### config.mk
export PLATFORM = ihp-sg13g2
export DESIGN_NAME = fifo_bank_filler_flat
export DESIGN_NICKNAME = d
export VERILOG_FILES = /design/src/rtl/fifo_bank_filler_pkg.sv /design/src/rtl/fifo_bank_filler_if.sv /design/src/rtl/fifo_bank_filler_serializer.sv /design/src/rtl/fifo_bank_filler.sv /design/src/flat_wrapper.sv
export SDC_FILE = /design/constraint.sdc
export NUM_CORES = 1
export LEC_CHECK = 0
export ABC_AREA = 1
export BUFFER_PORTS_ARGS = -buffer_cell sg13g2_buf_2
export CAP_MARGIN = 20
export CORE_MARGIN = 24
export CORE_UTILIZATION = 55
export DETAILED_ROUTE_END_ITERATION = 6
export PLACE_DENSITY_LB_ADDON = 0.25
export SETUP_SLACK_MARGIN = 0.3
export SYNTH_ARGS = -nofsm -noshare
export SYNTH_HDL_FRONTEND = slang
export SYNTH_SLANG_ARGS = --single-unit
### constraint.sdc
create_clock -name clk -period 4 [get_ports clk]
set_input_delay 0 -clock clk [delete_from_list [all_inputs] [get_ports clk]]
set_output_delay 0 -clock clk [all_outputs]
set_load 0.01 [all_outputs]
### src/rtl/fifo_bank_filler_pkg.sv
//============================================================================
// fifo_fill_pkg : shared types and helpers for the FIFO bank filler
// Revision 1.0
//============================================================================
`default_nettype none

package fifo_fill_pkg;

  localparam int BYTE_W = 8;

  typedef enum logic [2:0] {
    S_IDLE      = 3'd0,
    S_SEEK      = 3'd1,
    S_REQ       = 3'd2,
    S_WAIT_DATA = 3'd3,
    S_DRAIN     = 3'd4,
    S_FIN       = 3'd5
  } fill_state_t;

  function automatic int bytes_per_word(input int data_w);
    return data_w / BYTE_W;
  endfunction

endpackage

`default_nettype wire

### src/rtl/fifo_bank_filler_if.sv
//============================================================================
// fifo_bank_filler_if : Avalon-MM-style read bus between filler and memory
// Revision 1.0
//============================================================================
`default_nettype none

interface fifo_bank_filler_if #(
  parameter int ADDR_W = 32,
  parameter int DATA_W = 64
);
  logic              mem_read;
  logic [ADDR_W-1:0] mem_address;
  logic              mem_waitrequest;
  logic [DATA_W-1:0] mem_readdata;
  logic              mem_readdatavalid;

  modport master (
    output mem_read,
    output mem_address,
    input  mem_waitrequest,
    input  mem_readdata,
    input  mem_readdatavalid
  );

  modport slave (
    input  mem_read,
    input  mem_address,
    output mem_waitrequest,
    output mem_readdata,
    output mem_readdatavalid
  );
endinterface

`default_nettype wire

### src/rtl/fifo_bank_filler_serializer.sv
//============================================================================
// word_serializer : holds one memory word and emits it a byte at a time
// Revision 1.0
//============================================================================
`default_nettype none

module word_serializer
  import fifo_fill_pkg::*;
#(
  parameter int DATA_W    = 64,
  parameter bit MSB_FIRST = 1'b0
) (
  input  logic              clk,
  input  logic              rst_n,
  input  logic              load_i,
  input  logic [DATA_W-1:0] word_i,
  input  logic              advance_i,
  output logic [BYTE_W-1:0] byte_o,
  output logic              last_o
);

  localparam int NBYTES = bytes_per_word(DATA_W);
  localparam int CNT_W  = (NBYTES > 1) ? $clog2(NBYTES) : 1;

  logic [DATA_W-1:0] word_q, word_d;
  logic [CNT_W-1:0]  cnt_q, cnt_d;
  logic [DATA_W-1:0] w_shifted;

  // The outgoing byte always sits at the end the shift moves away from.
  if (MSB_FIRST) begin : g_msb_first
    assign byte_o    = word_q[DATA_W-1 -: BYTE_W];
    assign w_shifted = word_q << BYTE_W;
  end else begin : g_lsb_first
    assign byte_o    = word_q[BYTE_W-1:0];
    assign w_shifted = word_q >> BYTE_W;
  end

  assign last_o = (cnt_q == CNT_W'(NBYTES - 1));

  always_comb begin
    word_d = word_q;
    cnt_d  = cnt_q;
    if (load_i) begin
      word_d = word_i;
      cnt_d  = '0;
    end else if (advance_i) begin
      word_d = w_shifted;
      cnt_d  = cnt_q + CNT_W'(1);
    end
  end

  always_ff @(posedge clk) begin
    if (!rst_n) begin
      word_q <= '0;
      cnt_q  <= '0;
    end else begin
      word_q <= word_d;
      cnt_q  <= cnt_d;
    end
  end

endmodule

`default_nettype wire

### src/rtl/fifo_bank_filler.sv
//============================================================================
// fifo_bank_filler : fills every enabled byte FIFO from one memory word each
// Revision 1.0
//============================================================================
`default_nettype none

module fifo_bank_filler
  import fifo_fill_pkg::*;
#(
  parameter int NUM_CH      = 9,
  parameter int DATA_W      = 64,
  parameter int ADDR_W      = 32,
  parameter int ADDR_STRIDE = 1,
  parameter bit MSB_FIRST   = 1'b0
) (
  input  logic                clk,
  input  logic                rst_n,
  input  logic                start_i,
  input  logic [ADDR_W-1:0]   base_addr_i,
  input  logic [NUM_CH-1:0]   ch_mask_i,
  fifo_bank_filler_if.master  mem,
  input  logic [NUM_CH-1:0]   fifo_full_i,
  output logic [NUM_CH-1:0]   fifo_wren_o,
  output logic [BYTE_W-1:0]   fifo_data_o,
  output logic                busy_o,
  output logic                done_o
);

  // One extra code point so the index can step past the last channel.
  localparam int IDX_W = $clog2(NUM_CH + 1);

  fill_state_t       state_q, state_d;
  logic [NUM_CH-1:0] mask_q, mask_d;
  logic [ADDR_W-1:0] base_q, base_d;
  logic [ADDR_W-1:0] addr_q, addr_d;
  logic [IDX_W-1:0]  idx_q, idx_d;
  logic              read_q, read_d;

  logic              w_found;
  logic [IDX_W-1:0]  w_sel;
  logic              w_load;
  logic              w_wr;
  logic              w_last;
  logic [BYTE_W-1:0] w_byte;

  // Descending scan so the lowest qualifying channel is the one that sticks.
  always_comb begin
    w_found = 1'b0;
    w_sel   = '0;
    for (int c = NUM_CH - 1; c >= 0; c--) begin
      if (mask_q[c] && (IDX_W'(c) >= idx_q)) begin
        w_found = 1'b1;
        w_sel   = IDX_W'(c);
      end
    end
  end

  always_comb begin
    fifo_wren_o = '0;
    for (int c = 0; c < NUM_CH; c++) begin
      fifo_wren_o[c] = (state_q == S_DRAIN) && (idx_q == IDX_W'(c)) && !fifo_full_i[c];
    end
  end

  assign w_wr = |fifo_wren_o;

  always_comb begin
    state_d = state_q;
    mask_d  = mask_q;
    base_d  = base_q;
    addr_d  = addr_q;
    idx_d   = idx_q;
    read_d  = read_q;
    w_load  = 1'b0;
    case (state_q)
      S_IDLE: begin
        if (start_i) begin
          mask_d  = ch_mask_i;
          base_d  = base_addr_i;
          idx_d   = '0;
          state_d = S_SEEK;
        end
      end
      S_SEEK: begin
        if (w_found) begin
          idx_d   = w_sel;
          addr_d  = base_q + ADDR_W'(w_sel) * ADDR_W'(ADDR_STRIDE);
          read_d  = 1'b1;
          state_d = S_REQ;
        end else begin
          state_d = S_FIN;
        end
      end
      S_REQ: begin
        if (!mem.mem_waitrequest) begin
          read_d  = 1'b0;
          state_d = S_WAIT_DATA;
        end
      end
      S_WAIT_DATA: begin
        if (mem.mem_readdatavalid) begin
          w_load  = 1'b1;
          state_d = S_DRAIN;
        end
      end
      S_DRAIN: begin
        if (w_wr && w_last) begin
          idx_d   = idx_q + IDX_W'(1);
          state_d = S_SEEK;
        end
      end
      S_FIN:   state_d = S_IDLE;
      default: state_d = S_IDLE;
    endcase
  end

  always_ff @(posedge clk) begin
    if (!rst_n) begin
      state_q <= S_IDLE;
      mask_q  <= '0;
      base_q  <= '0;
      addr_q  <= '0;
      idx_q   <= '0;
      read_q  <= 1'b0;
    end else begin
      state_q <= state_d;
      mask_q  <= mask_d;
      base_q  <= base_d;
      addr_q  <= addr_d;
      idx_q   <= idx_d;
      read_q  <= read_d;
    end
  end

  word_serializer #(
    .DATA_W    (DATA_W),
    .MSB_FIRST (MSB_FIRST)
  ) u_serializer (
    .clk       (clk),
    .rst_n     (rst_n),
    .load_i    (w_load),
    .word_i    (mem.mem_readdata),
    .advance_i (w_wr),
    .byte_o    (w_byte),
    .last_o    (w_last)
  );

  assign mem.mem_read    = read_q;
  assign mem.mem_address = addr_q;
  assign fifo_data_o     = w_byte;
  assign busy_o          = (state_q != S_IDLE) && (state_q != S_FIN);
  assign done_o          = (state_q == S_FIN);

endmodule

`default_nettype wire

### src/flat_wrapper.sv
// flat-port wrapper written by rule: the top's interface ports become plain ports
module fifo_bank_filler_flat import fifo_fill_pkg::*;
#(
  parameter int NUM_CH      = 9,
  parameter int DATA_W      = 64,
  parameter int ADDR_W      = 32,
  parameter int ADDR_STRIDE = 1,
  parameter bit MSB_FIRST   = 1'b0
)
  (clk, rst_n, start_i, base_addr_i, ch_mask_i, fifo_full_i, fifo_wren_o, fifo_data_o, busy_o, done_o, mem_mem_read, mem_mem_address, mem_mem_waitrequest, mem_mem_readdata, mem_mem_readdatavalid);
  fifo_bank_filler_if #(.ADDR_W(ADDR_W), .DATA_W(DATA_W)) mem_i ();
  input  logic clk;
  input  logic rst_n;
  input  logic start_i;
  input  logic [ADDR_W-1:0] base_addr_i;
  input  logic [NUM_CH-1:0] ch_mask_i;
  input  logic [NUM_CH-1:0] fifo_full_i;
  output logic [NUM_CH-1:0] fifo_wren_o;
  output logic [BYTE_W-1:0] fifo_data_o;
  output logic busy_o;
  output logic done_o;
  output wire logic [$bits(mem_i.mem_read)-1:0] mem_mem_read;
  output wire logic [$bits(mem_i.mem_address)-1:0] mem_mem_address;
  input wire logic [$bits(mem_i.mem_waitrequest)-1:0] mem_mem_waitrequest;
  input wire logic [$bits(mem_i.mem_readdata)-1:0] mem_mem_readdata;
  input wire logic [$bits(mem_i.mem_readdatavalid)-1:0] mem_mem_readdatavalid;
  assign mem_mem_read = mem_i.mem_read;
  assign mem_mem_address = mem_i.mem_address;
  assign mem_i.mem_waitrequest = mem_mem_waitrequest;
  assign mem_i.mem_readdata = mem_mem_readdata;
  assign mem_i.mem_readdatavalid = mem_mem_readdatavalid;
  fifo_bank_filler #(.NUM_CH(NUM_CH), .DATA_W(DATA_W), .ADDR_W(ADDR_W), .ADDR_STRIDE(ADDR_STRIDE), .MSB_FIRST(MSB_FIRST)) u_core (.clk(clk), .rst_n(rst_n), .start_i(start_i), .base_addr_i(base_addr_i), .ch_mask_i(ch_mask_i), .mem(mem_i), .fifo_full_i(fifo_full_i), .fifo_wren_o(fifo_wren_o), .fifo_data_o(fifo_data_o), .busy_o(busy_o), .done_o(done_o));
endmodule
# [Word-level counts from Yosys, hierarchy flattened]
# Cells that the tools add are included.
[word_totals] register_bits=148 output_inout_bits=52 wordCells=127
[classes] addsub=3 magnitude_cmp=9 n_eq_ne=20 mux=35 bitwise=1 reduce_logical=51
[op_table] cell="2-to-1 mux 64 bit" n=2
[op_table] cell="2-to-1 mux 4 bit" n=12
[op_table] cell="adder 32 x 4 -> 32 bit" n=1
[op_table] cell="logical AND 1 bit" n=29
[op_table] cell="equality test 4 x 3 -> 1 bit (second input constant)" n=4
[op_table] cell="greater-or-equal comparator 3 x 4 -> 1 bit (first input constant)" n=4
[op_table] cell="2-to-1 mux 3 bit" n=5
[op_table] cell="one-hot mux 3 bit (5 select lines)" n=1
[op_table] cell="2-to-1 mux 1 bit" n=13
[op_table] cell="one-hot mux 4 bit (3 select lines)" n=1
[op_table] cell="equality test 3 bit (second input constant)" n=3
[op_table] cell="logical NOT 1 bit" n=9
[op_table] cell="OR reduction 9 bit" n=1
[op_table] cell="equality test 4 x 2 -> 1 bit (second input constant)" n=2
[op_table] cell="greater-or-equal comparator 1 x 4 -> 1 bit (first input constant)" n=2
[op_table] cell="greater-or-equal comparator 2 x 4 -> 1 bit (first input constant)" n=2
[op_table] cell="!= test 2 bit (second input constant)" n=4
[op_table] cell="AND reduction 4 bit" n=2
[op_table] cell="equality test 3 x 2 -> 1 bit (second input constant)" n=2
[op_table] cell="nonzero test 3 bit" n=2
[op_table] cell="adder 4 x 1 -> 4 bit (second input constant)" n=1
[op_table] cell="equality test 4 x 1 -> 1 bit (second input constant)" n=1
[op_table] cell="equality test 4 bit (second input constant)" n=1
[op_table] cell="greater-or-equal comparator 4 bit (first input constant)" n=1
[op_table] cell="12 further kinds" n=14

# [Depth between registers and ports, before layout]
# Gate-level depths: netlist of the first run.
[logic_depth] word_depth=13 ltp_mapped=27

# [Modules after synthesis]
# From an unflattened synthesis of the first run, not the netlist that was laid out.
[hier_totals] cells_unflattened=1015 area_unflattened_um2=14683.5
[modules_own_cells] mod="fifo_bank_filler" instances=1 cells_each=537 area_per_inst_um2=7905.2
[modules_own_cells] mod="word_serializer" instances=1 cells_each=478 area_per_inst_um2=6778.3

# [Worst setup path after synthesis of the first run]
# Ideal clock, no wire load.
[synth_path] path_kind="reg2reg" start="register u_core.idx_q[1]" end="register u_core.addr_q[31], in the netlist u_core.mem.mem_address[31]" setup_time_ps=118 arrival_ps=2277 required_time_ps=3882 setup_slack_ps=1605 stages_incl_launch_ff=28 period_less_slack_ps=2395 path_cell_list="dfrbpq_1 buf_8 inv_2 nor2_1 nand2_2 nor2b_1 nand2_2 nand2_2 nor2_1 nor2_2 nor2_2 nor2_1 nor2_2 nand2_2 nand2_2 nand2_2 nand2_2 nand2_2 nand2_2 nand4_1 nor3_2 nand4_1 nor3_2 nand2_2 nor2b_2 nand3_1 nor2b_1 nor2b_2"
[synth_via] elab_chain_len=12 word_cells_on_any_way=38 cone_classes="add/sub (1); order compare (9); mux (18); reduce/logical (10)"
[synth_lines] item="from (decl)" line_no="fifo_bank_filler.sv:36" rtl="logic [IDX_W-1:0] idx_q, idx_d;"
[synth_lines] item="from (signal assigned)" line_no="fifo_bank_filler.sv:130" rtl="idx_q <= idx_d;"
[synth_lines] item="greater-or-equal comparator 4 bit" line_no="fifo_bank_filler.sv:51" rtl="if (mask_q[c] && (IDX_W'(c) >= idx_q)) begin"
[synth_lines] item="logical AND 1 bit" line_no="fifo_bank_filler.sv:51"
[synth_lines] item="2-to-1 mux 4 bit / 2-to-1 mux 1 bit (equally long branches) (9 in a row)" line_no="fifo_bank_filler.sv:51"
[synth_lines] item="adder 32 x 4 -> 32 bit / AND reduction 2 bit (equally long branches)"
[synth_lines] item="to (signal assigned)" line_no="fifo_bank_filler.sv:129" rtl="addr_q <= addr_d;"
[synth_lines] item="to (decl)" line_no="fifo_bank_filler.sv:35" rtl="logic [ADDR_W-1:0] addr_q, addr_d;"
# Several ways; a longest one is shown, not always the timed one.
# A chain may end at the register's enable or synchronous reset.

# [Final worst setup path of the first run]
[layout_path] start="register u_core.idx_q[2]" end="register u_core.addr_q[31], in the netlist u_core.mem.mem_address[31]"
# The elaborated chain is that of the path after synthesis.

==> results.cfg, run 1 <==
[min_path]
min-delay-path-class = in2reg
holdPathStages = 4

[yosys]
synth_top_area_cell = dfrbpq_1
synth_commonest_cells = 148 x dfrbpq_1, 141 x a21oi_1, 81 x o21ai_1, 74 x nand2_1, 71 x inv_1
synth_area_sq_um = 13600
synth.distinct_cells = 26
synthFlopType = dfrbpq_1
avgSynthCellArea_sq_um = 15.9
synth_warnings = 1
yosysMostFrequentCell = dfrbpq_1
ys_ff_latch = 148
synthCells = 855
yosysSeqAreaShare_pct = 53.5
yosysTopAreaCellShare_pct = 53.5
synth.area.top_cells = dfrbpq_1 53%, a21oi_1 9.4%, a22oi_1 5.6%

[sta]
max_freq_mhz = 343
skew_ps = 6.63
rsz0062_at_grt = no
min_period_over_period_pct = 72.8
setup_viol = 0
hold_viol_final = 0
slew_headroom_pct = 83.8
fin_ws_ps = 1090
period_minus_slack_ps = 2910
tightest_slew_ps = 406
slew_viol_final = 0
setup_tns_ps = 0
fin_hold_ws_ps = 31.3
drv_fanout = 1

[routing]
wire_per_inst_um = 25.6
detail-route-antenna-nets = 0
wirelength_um = 35000
vias = 7849
routed_via_density = 5.74
drtPass1Iterations = 5
remaining_drc_errors = 0
drt-initial-drc-count = 626

[global_routing]
grt_max_degree = 17
antenna_found_initial = 0
grt_use_total_pct = 11.1
grt_pass1_wl_um = 53700
grt_overflow = 0
grt_pass1_vias = 7860

[floorplan]
taps = 0
die_y_um = 205
die_w_um = 205
row_count = 40
ioPinCount = 171
start_util_pct = 57.2
die-area_sq_um = 42000
coreArea_sq_um = 23700

[setup_path]
worst_ep_arrival_time_ps = 3160
cpPeakStageDelay_ps = 290
cp-end-kind = register
crit_top_cell = nand2_2
required_ps = 4250
reg2reg_depth = 26
slowest_stage = nand4_1
critPathMaxFanout = 5
criticalPathCategory = reg2reg
start_kind = register

[run_status]
violations = max-fanout violations
status = finished, violations left

[clocking]
cts.sinks = 148
root_buffer = buf_8
cts_tree = done
insertion_delay_ps = 370
cts_hold_buf = 118
path_clk_slew_ps = 30
cts_resized = 0
htree_levels = 5
clockBufferDepth = 3
cts_setup_buffers = 0
numCtsBuffers = 49

[power_and_ir_drop]
leakage_uw = 0.427
ir_worst_vdd_uv = 5060
power_uw = 5510
p_per_area_nw_per_um2 = 279

[layout]
fillCellCount = 813
num_antenna_cells = 0
seq_area_sq_um = 7250
final_core_util_pct = 83.2
fin_nets = 1476
area_growth_syn_to_layout_pct = 45.5
layout-drive-gt1-share_pct = 18.3
multi_input_area_sq_um = 5360

[placed_design]
post-place-ws_ps = 1130
numPortBuffers = 170
gp_congestion = 0.562
hpwlAfterDp_um = 23300

[run]
cap_violations = 0
worst max-delay path: cells and delay by family (launching register included):
family	cells	cell delay (ps)
buf+inv	1	90
flops	1	240
simple gates	25	2460
registers in the layout, summed over array words and instances (netlist names):
register	flops
u_core.u_serializer.word_q	64
u_core.idx_q	4
u_core.mask_q	9
u_core.mem.mem_address	32
u_core.mem.mem_read	1
u_core.state_q	3
u_core.u_serializer.cnt_q	3
u_core.base_q	32
per-layer routing:
metal / vias to the layer above / wire length [um] / part of all wire [%] / global-route usage, %
Metal5: - / 28 / 0.080 / 0
Metal4: 4 / 1930 / 5.5 / 0.388
Metal3: 346 / 13800 / 39 / 15.7
Metal2: 3587 / 19300 / 55 / 30.1
Metal1: 3912 / - / - / -
stage by stage:
step,cells,area [sq um]
finish,1367,19700
CTS,1367,19700
global placement,1188,16200
detailed placement,1188,16200
global route,1367,19700
floorplan,1002,14600
final timing paths:
kind                                       startpoint                             end  slack, ps
worst max register to register        u_core.idx_q[2]      u_core.mem.mem_address[31]       1090
worst max-delay path                  u_core.idx_q[2]      u_core.mem.mem_address[31]       1090
worst min-delay path            mem_mem_readdatavalid  u_core.u_serializer.word_q[57]         30
worst min register to register       u_core.mask_q[0]                u_core.mask_q[0]        300
power breakdown:
group	switching, uW	internal [uW]
Clock	528	1190
Combinational	734	486
Sequential	128	2440
Total	1390	4120
cells in the final DEF (no fill, tap or decap):
master,n
buf_16,16
and2_1,1
nor2b_1,34
dlygate4sd3_1,118
buf_2,170
buf_1,85
nand2_1,74
inv_1,83
nand2_2,14
nor3_2,2
nand2b_1,4
o21ai_1,81
nand3b_1,25
and3_1,1
nand3_1,18
a21oi_1,141
dfrbpq_1,148
nand4_1,3
inv_2,2
a22oi_1,70
tiehi,148
xnor2_1,23
nor3_1,18
buf_8,33
or4_1,1
nor2_1,36
nor2_2,7
nor2b_2,6
nor4_1,5
layout make-up:
class | instances | share of cell area (%)
clock buffer | 49 | 7.62
clock inverter | 12 | 0.331
inverter | 73 | 2.03
multi-input combinational | 564 | 27.1
sequential | 148 | 36.7
tie | 148 | 5.44
timing repair buffer | 373 | 20.7
kinds of logic after synthesis:
group | after synthesis | synth area share (%)
AO/OA/AOI/OAI | 292 | 20.4
flip-flops | 148 | 53.5
buffers and inverters | 142 | 7.01
XOR/XNOR | 23 | 2.46
other | 1 | 0.0535
AND/OR/NAND/NOR | 249 | 16.6
Note: power is estimated with default switching activity, not from simulation.
==> run 2: changes to the inputs <==
Settings changed: ABC_AREA 1 to 0.
Clock period 4 ns to 2.75 ns, I/O delays scaled along.
==> results.cfg, run 2 <==
[clocking]
cts_tree = done
path_clk_slew_ps = 20
clockBufferDepth = 3
numCtsBuffers = 49
root_buffer = buf_8
htree_levels = 5
cts.sinks = 148
cts_resized = 0
insertion_delay_ps = 370

[placed_design]
gp_congestion = 0.517
numPortBuffers = 170
place_inst = 1314
hpwlAfterDp_um = 26400

[setup_path]
worst_ep_arrival_time_ps = 2520
criticalPathCategory = reg2reg
crit_top_cell = o21ai_1
required_ps = 3000
start_kind = register
cpPeakStageDelay_ps = 460
critPathMaxFanout = 7
reg2reg_slack_ps = 470
worstPathCellList = buf_1 > nand2_1 > a21oi_1 > o21ai_1 > a21oi_2 > o21ai_1 > buf_2 > a221oi_1 > mux2_1 > nand3_1
slowest_stage = a221oi_1
cp-end-kind = register

[layout]
num_antenna_cells = 0
fin_cells = 1492
largest-register = u_core.u_serializer.word_q
fin_nets = 1601
layout-drive-gt1-share_pct = 15.1
largest_register_ffs = 64
area_growth_syn_to_layout_pct = 37.6
final_cell_mix = 174 x buf_2, 148 x dfrbpq_1, 148 x tiehi
layout_commonest_cell = buf_2

[sta]
setup_tns_ps = 0
setup_viol = 0
tightest_slew_ps = 528
slew_viol_final = 0
drv_fanout = 1
slew_headroom_pct = 78.9
period_minus_slack_ps = 2280
hold_viol_final = 0
min_period_over_period_pct = 82.8
rsz0062_at_grt = no
skew_ps = 8.03
max_freq_mhz = 439

[routing]
routed_via_density = 5.65
remaining_drc_errors = 0
wire_per_inst_um = 24.8
drtPass1Iterations = 5
vias = 8432
detail-route-antenna-nets = 0
drt-initial-drc-count = 486
wirelength_um = 37000

[yosys]
ys_ff_latch = 148
yosysTopAreaCellShare_pct = 46.9
synth_warnings = 1
synth_commonest_cells = 148 x dfrbpq_1, 146 x a21oi_1, 146 x nand2_1, 87 x nor2_1, 69 x buf_1
synth.distinct_cells = 34
yosysSeqAreaShare_pct = 46.9
synthCells = 996
synthFlopType = dfrbpq_1
yosysMostFrequentCell = dfrbpq_1
synth_area_sq_um = 15500
avgSynthCellArea_sq_um = 15.5
synth_top_area_cell = dfrbpq_1
synth.area.top_cells = dfrbpq_1 47%, a21oi_1 8.6%, nand2_1 6.9%

[floorplan]
die-area_sq_um = 46500
coreArea_sq_um = 27200
die_y_um = 216
die_w_um = 216
taps = 0
ioPinCount = 171
row_count = 43
start_util_pct = 56.8

[power_and_ir_drop]
power_uw = 7450
p_per_area_nw_per_um2 = 350
leakage_uw = 0.538
ir_worst_vdd_uv = 3340

[global_routing]
antenna_found_initial = 0
grt_pass1_wl_um = 56400
grt_pass1_vias = 8502
grt_use_total_pct = 10.5
grt_max_degree = 17
grt_overflow = 0

[run]
cap_violations = 0

[run_status]
violations = max-fanout violations
status = finished, violations left

[min_path]
min-delay-path-class = in2reg
-- run 2: cell count changes in the layout (fill, tap and decap cells not counted), sizes merged, moves of 27 or more --
cell,previous run,this run
nor2b,40,13
nand2,88,146
mux2,0,51
inv,85,33
o21ai,81,34
nor2,43,87
and2,1,50
buf,304,332
a22oi,70,17
-- run 2: kinds of logic after synthesis --
kind of cell           count (synthesis)  synth area share (%)
flip-flops                           148                  46.9
other                                  1                0.0470
buffers and inverters                124                  6.95
XOR/XNOR                              25                  2.35
AND/OR/NAND/NOR                      424                  23.3
multiplexers                          53                  6.49
AO/OA/AOI/OAI                        221                  14.0
-- run 2: worst paths after layout --
| kind | from | endpoint | depth (start not counted) |
|---|---|---|---|
| worst min register to register | u_core.mem.mem_address[1] | u_core.mem.mem_address[1] | 2 |
| worst max register to register | u_core.idx_q[0] | u_core.mem.mem_address[27] | 10 |
| worst max-delay path | u_core.idx_q[0] | u_core.mem.mem_address[27] | 10 |
| worst min-delay path | start_i | u_core.state_q[0] | 5 |
-- run 2: stage by stage --
step	cell area, sq um	worst slack [ps]	hold slack (ps)	util [%]
floorplan	16500	1050	39.3	-
global placement	17900	549	180	65.6
detailed placement	17900	500	185	65.6
CTS	21200	465	12.9	77.8
global route	21300	307	67.9	78.1
finish	21300	474	37.2	78.1
-- run 2: per-layer routing --
metal / up-vias / wire length (um) / GRT usage [%] / part of all wire [%]
Metal1: 4358 / - / - / -
Metal3: 280 / 14500 / 14.5 / 39
Metal4: 2 / 1630 / 0.451 / 4.4
Metal2: 3792 / 20900 / 28.7 / 56
Metal5: - / 8 / 0 / 0.022
-- run 2: cell type report --
type                            count  area (sq um)
Timing Repair Buffer              391          4130
Tie cell                          148          1070
Sequential cell                   148          7250
Multi-Input combinational cell    723          7120
Clock inverter                     12          65.3
Fill cell                        1091          5970
Inverter                           21           114
Clock buffer                       49          1500
-- run 2: critical path: cells and delay by family, from the launching register on --
family / cells / cell delay, ps
DFF: 1 / 210
AOI/OAI and AO/OA: 5 / 1090
buffers and inverters: 2 / 340
muxes: 1 / 260
and+or+nand+nor: 2 / 250
-- run 2: repair_timing --
action                                  CTS  global route
hold buffers                            108             0
endpoints found under the setup margin    0            12
hold endpoints to repair                112             0
setup buffers                             0             9
-- run 2: report_power, final --
part	internal (uW)	switching, uW	total, uW
logic	691	764	1460
registers	3330	167	3490
clock network	1740	761	2500
==> run 3: changes to the inputs <==
Settings changed: CORE_UTILIZATION 55 to 51.
Clock period 2.75 ns to 2 ns, I/O delays scaled along.
==> results.cfg, run 3 (synthesis gave the netlist of run 2 again) <==
[sta]
slew_headroom_pct = 90.3
skew_ps = 6.63
fin_hold_ws_ps = 89.9
setup_viol = 0
hold_viol_final = 0
rsz0062_at_grt = yes
min_period_over_period_pct = 90.4
slew_viol_final = 0
max_freq_mhz = 553
setup_tns_ps = 0
period_minus_slack_ps = 1810
drv_fanout = 1
tightest_slew_ps = 243

[min_path]
min-delay-path-class = in2reg
min_to = u_core.state_q[2]
min_from = start_i
holdPathStages = 7

[layout]
fin_cells = 1557
area_growth_syn_to_layout_pct = 46.4
num_antenna_cells = 0
final_cell_mix = 202 x buf_2, 148 x tiehi, 143 x dfrbpq_1
postLayoutCellArea_sq_um = 22600
fin_nets = 1666
layout-drive-gt1-share_pct = 22.7
largest_register_ffs = 64
final_core_util_pct = 76.5
layout_commonest_cell = buf_2
largest-register = u_core.u_serializer.word_q

[power_and_ir_drop]
leakage_uw = 0.630
switching_power_uw = 2420
p_sw_share_pct = 22.9
p_int_uw = 8150
combPwrFrac_pct = 22.1
p_per_area_nw_per_um2 = 467
power_frac_seq_pct = 45.5
clkPwrFrac_pct = 32.5
ir_worst_vdd_uv = 10000

[global_routing]
antenna_found_initial = 0
grt_pass1_wl_um = 58000
grt_overflow = 0
grt_pass1_vias = 8620
grt_max_degree = 17
grt_use_total_pct = 10.2

[setup_path]
cp-end-kind = register
cpPeakStageDelay_ps = 220
worstPathCellList = nand3_1 > a21o_1 > a22oi_1 > buf_1 > mux2_1 > a22oi_1 > buf_1 > buf_2 > a221oi_1 > mux2_1 > nand3_1
reg2reg_slack_ps = 190
critPathMaxFanout = 4
reg2reg_to = u_core.mem.mem_address[30]
criticalPathCategory = reg2reg
reg2reg_from = u_core.idx_q[2]
reg2reg_depth = 11
required_ps = 2240
slowest_stage = a221oi_1
worst_ep_arrival_time_ps = 2050
start_kind = register

[placed_design]
place_inst = 1344
numPortBuffers = 170
placed_area_sq_um = 18100
hpwlAfterDp_um = 27300
gp_congestion = 0.565

[routing]
drt-initial-drc-count = 550
wire_per_inst_um = 25.0
vias = 8633
remaining_drc_errors = 0
routed_via_density = 5.54
drtPass1Iterations = 4
wl_metal2_um = 21200
dr_wl_metal4_um = 1870
metal3WireLength_um = 15800
detail-route-antenna-nets = 0
wirelength_um = 38900

[floorplan]
die_y_um = 222
die_w_um = 222
ioPinCount = 171
start_util_pct = 52.3
row_count = 45
taps = 0
coreArea_sq_um = 29600
die-area_sq_um = 49300

[clocking]
cts.sinks = 148
numCtsBuffers = 49
htree_levels = 5
cts_tree = done
path_clk_slew_ps = 30
insertion_delay_ps = 370
clockBufferDepth = 3
root_buffer = buf_8

[run_status]
violations = max-fanout violations
status = finished, violations left

[run]
cap_violations = 0
run 3: power by group through the flow:
stage | sequential [uW] | clock, uW | combinational [uW]
floorplan | 4770 | 0 | 1340
global route | 4850 | 3600 | 2540
finish | 4810 | 3430 | 2330
detailed placement | 4830 | 0 | 1870
global placement | 4830 | 0 | 1840
CTS | 4810 | 3460 | 2110
run 3: worst max-delay path, delay by kind of cell, from the launching register on:
kind	cells	cell delay (ps)
simple gates	2	160
buf+inv	3	330
flops	1	210
mux	2	310
compound gates	4	670
run 3: how the worst max path moves through the flow:
stage / endpoint / from / depth (start not counted) / slack [ps]
final: u_core.mem.mem_address[30] / u_core.idx_q[2] / 11 / 190
after global routing: u_core.mem.mem_address[30] / u_core.idx_q[2] / 11 / 110
after CTS: u_core.mem.mem_address[28] / u_core.base_q[5] / 10 / 290
after detailed placement: u_core.mem.mem_address[28] / u_core.idx_q[1] / 11 / 80
after global placement: u_core.mem.mem_address[26] / u_core.idx_q[1] / 11 / 140
after floorplan: u_core.mem.mem_address[26] / u_core.base_q[4] / 12 / 300
run 3: area by class of cell:
cell class / count / area [sq um]
clock buffers: 49 / 1500
clock inverters: 12 / 65.3
fillers: 1213 / 6930
inverters: 21 / 116
multi-input cells: 723 / 7370
flip-flops and latches: 148 / 7260
tie cells: 148 / 1070
repair buffers: 456 / 5240
run 3: timing repair:
action,in CTS,in global routing
hold buffers,108,0
endpoints found under the setup margin,63,96
gates cloned,0,0
resized for setup,44,111
pin swaps,15,35
setup buffers,25,19
hold endpoints to repair,110,0
run 3: per-layer routing:
metal | global-route usage, % | up-vias | part of all wire [%]
Metal1 | - | 4502 | -
Metal2 | 26.4 | 3843 | 55
Metal3 | 15.1 | 288 | 41
Metal4 | 0.522 | 0 | 4.8
Metal5 | 0 | - | 0
run 3: per-stage QoR:
step	power, uW	worst slack (ps)
final	10600	191
after floorplan	6110	302
after global placement	6660	143
after global routing	11000	111
after CTS	10400	290
after detailed placement	6710	81.2
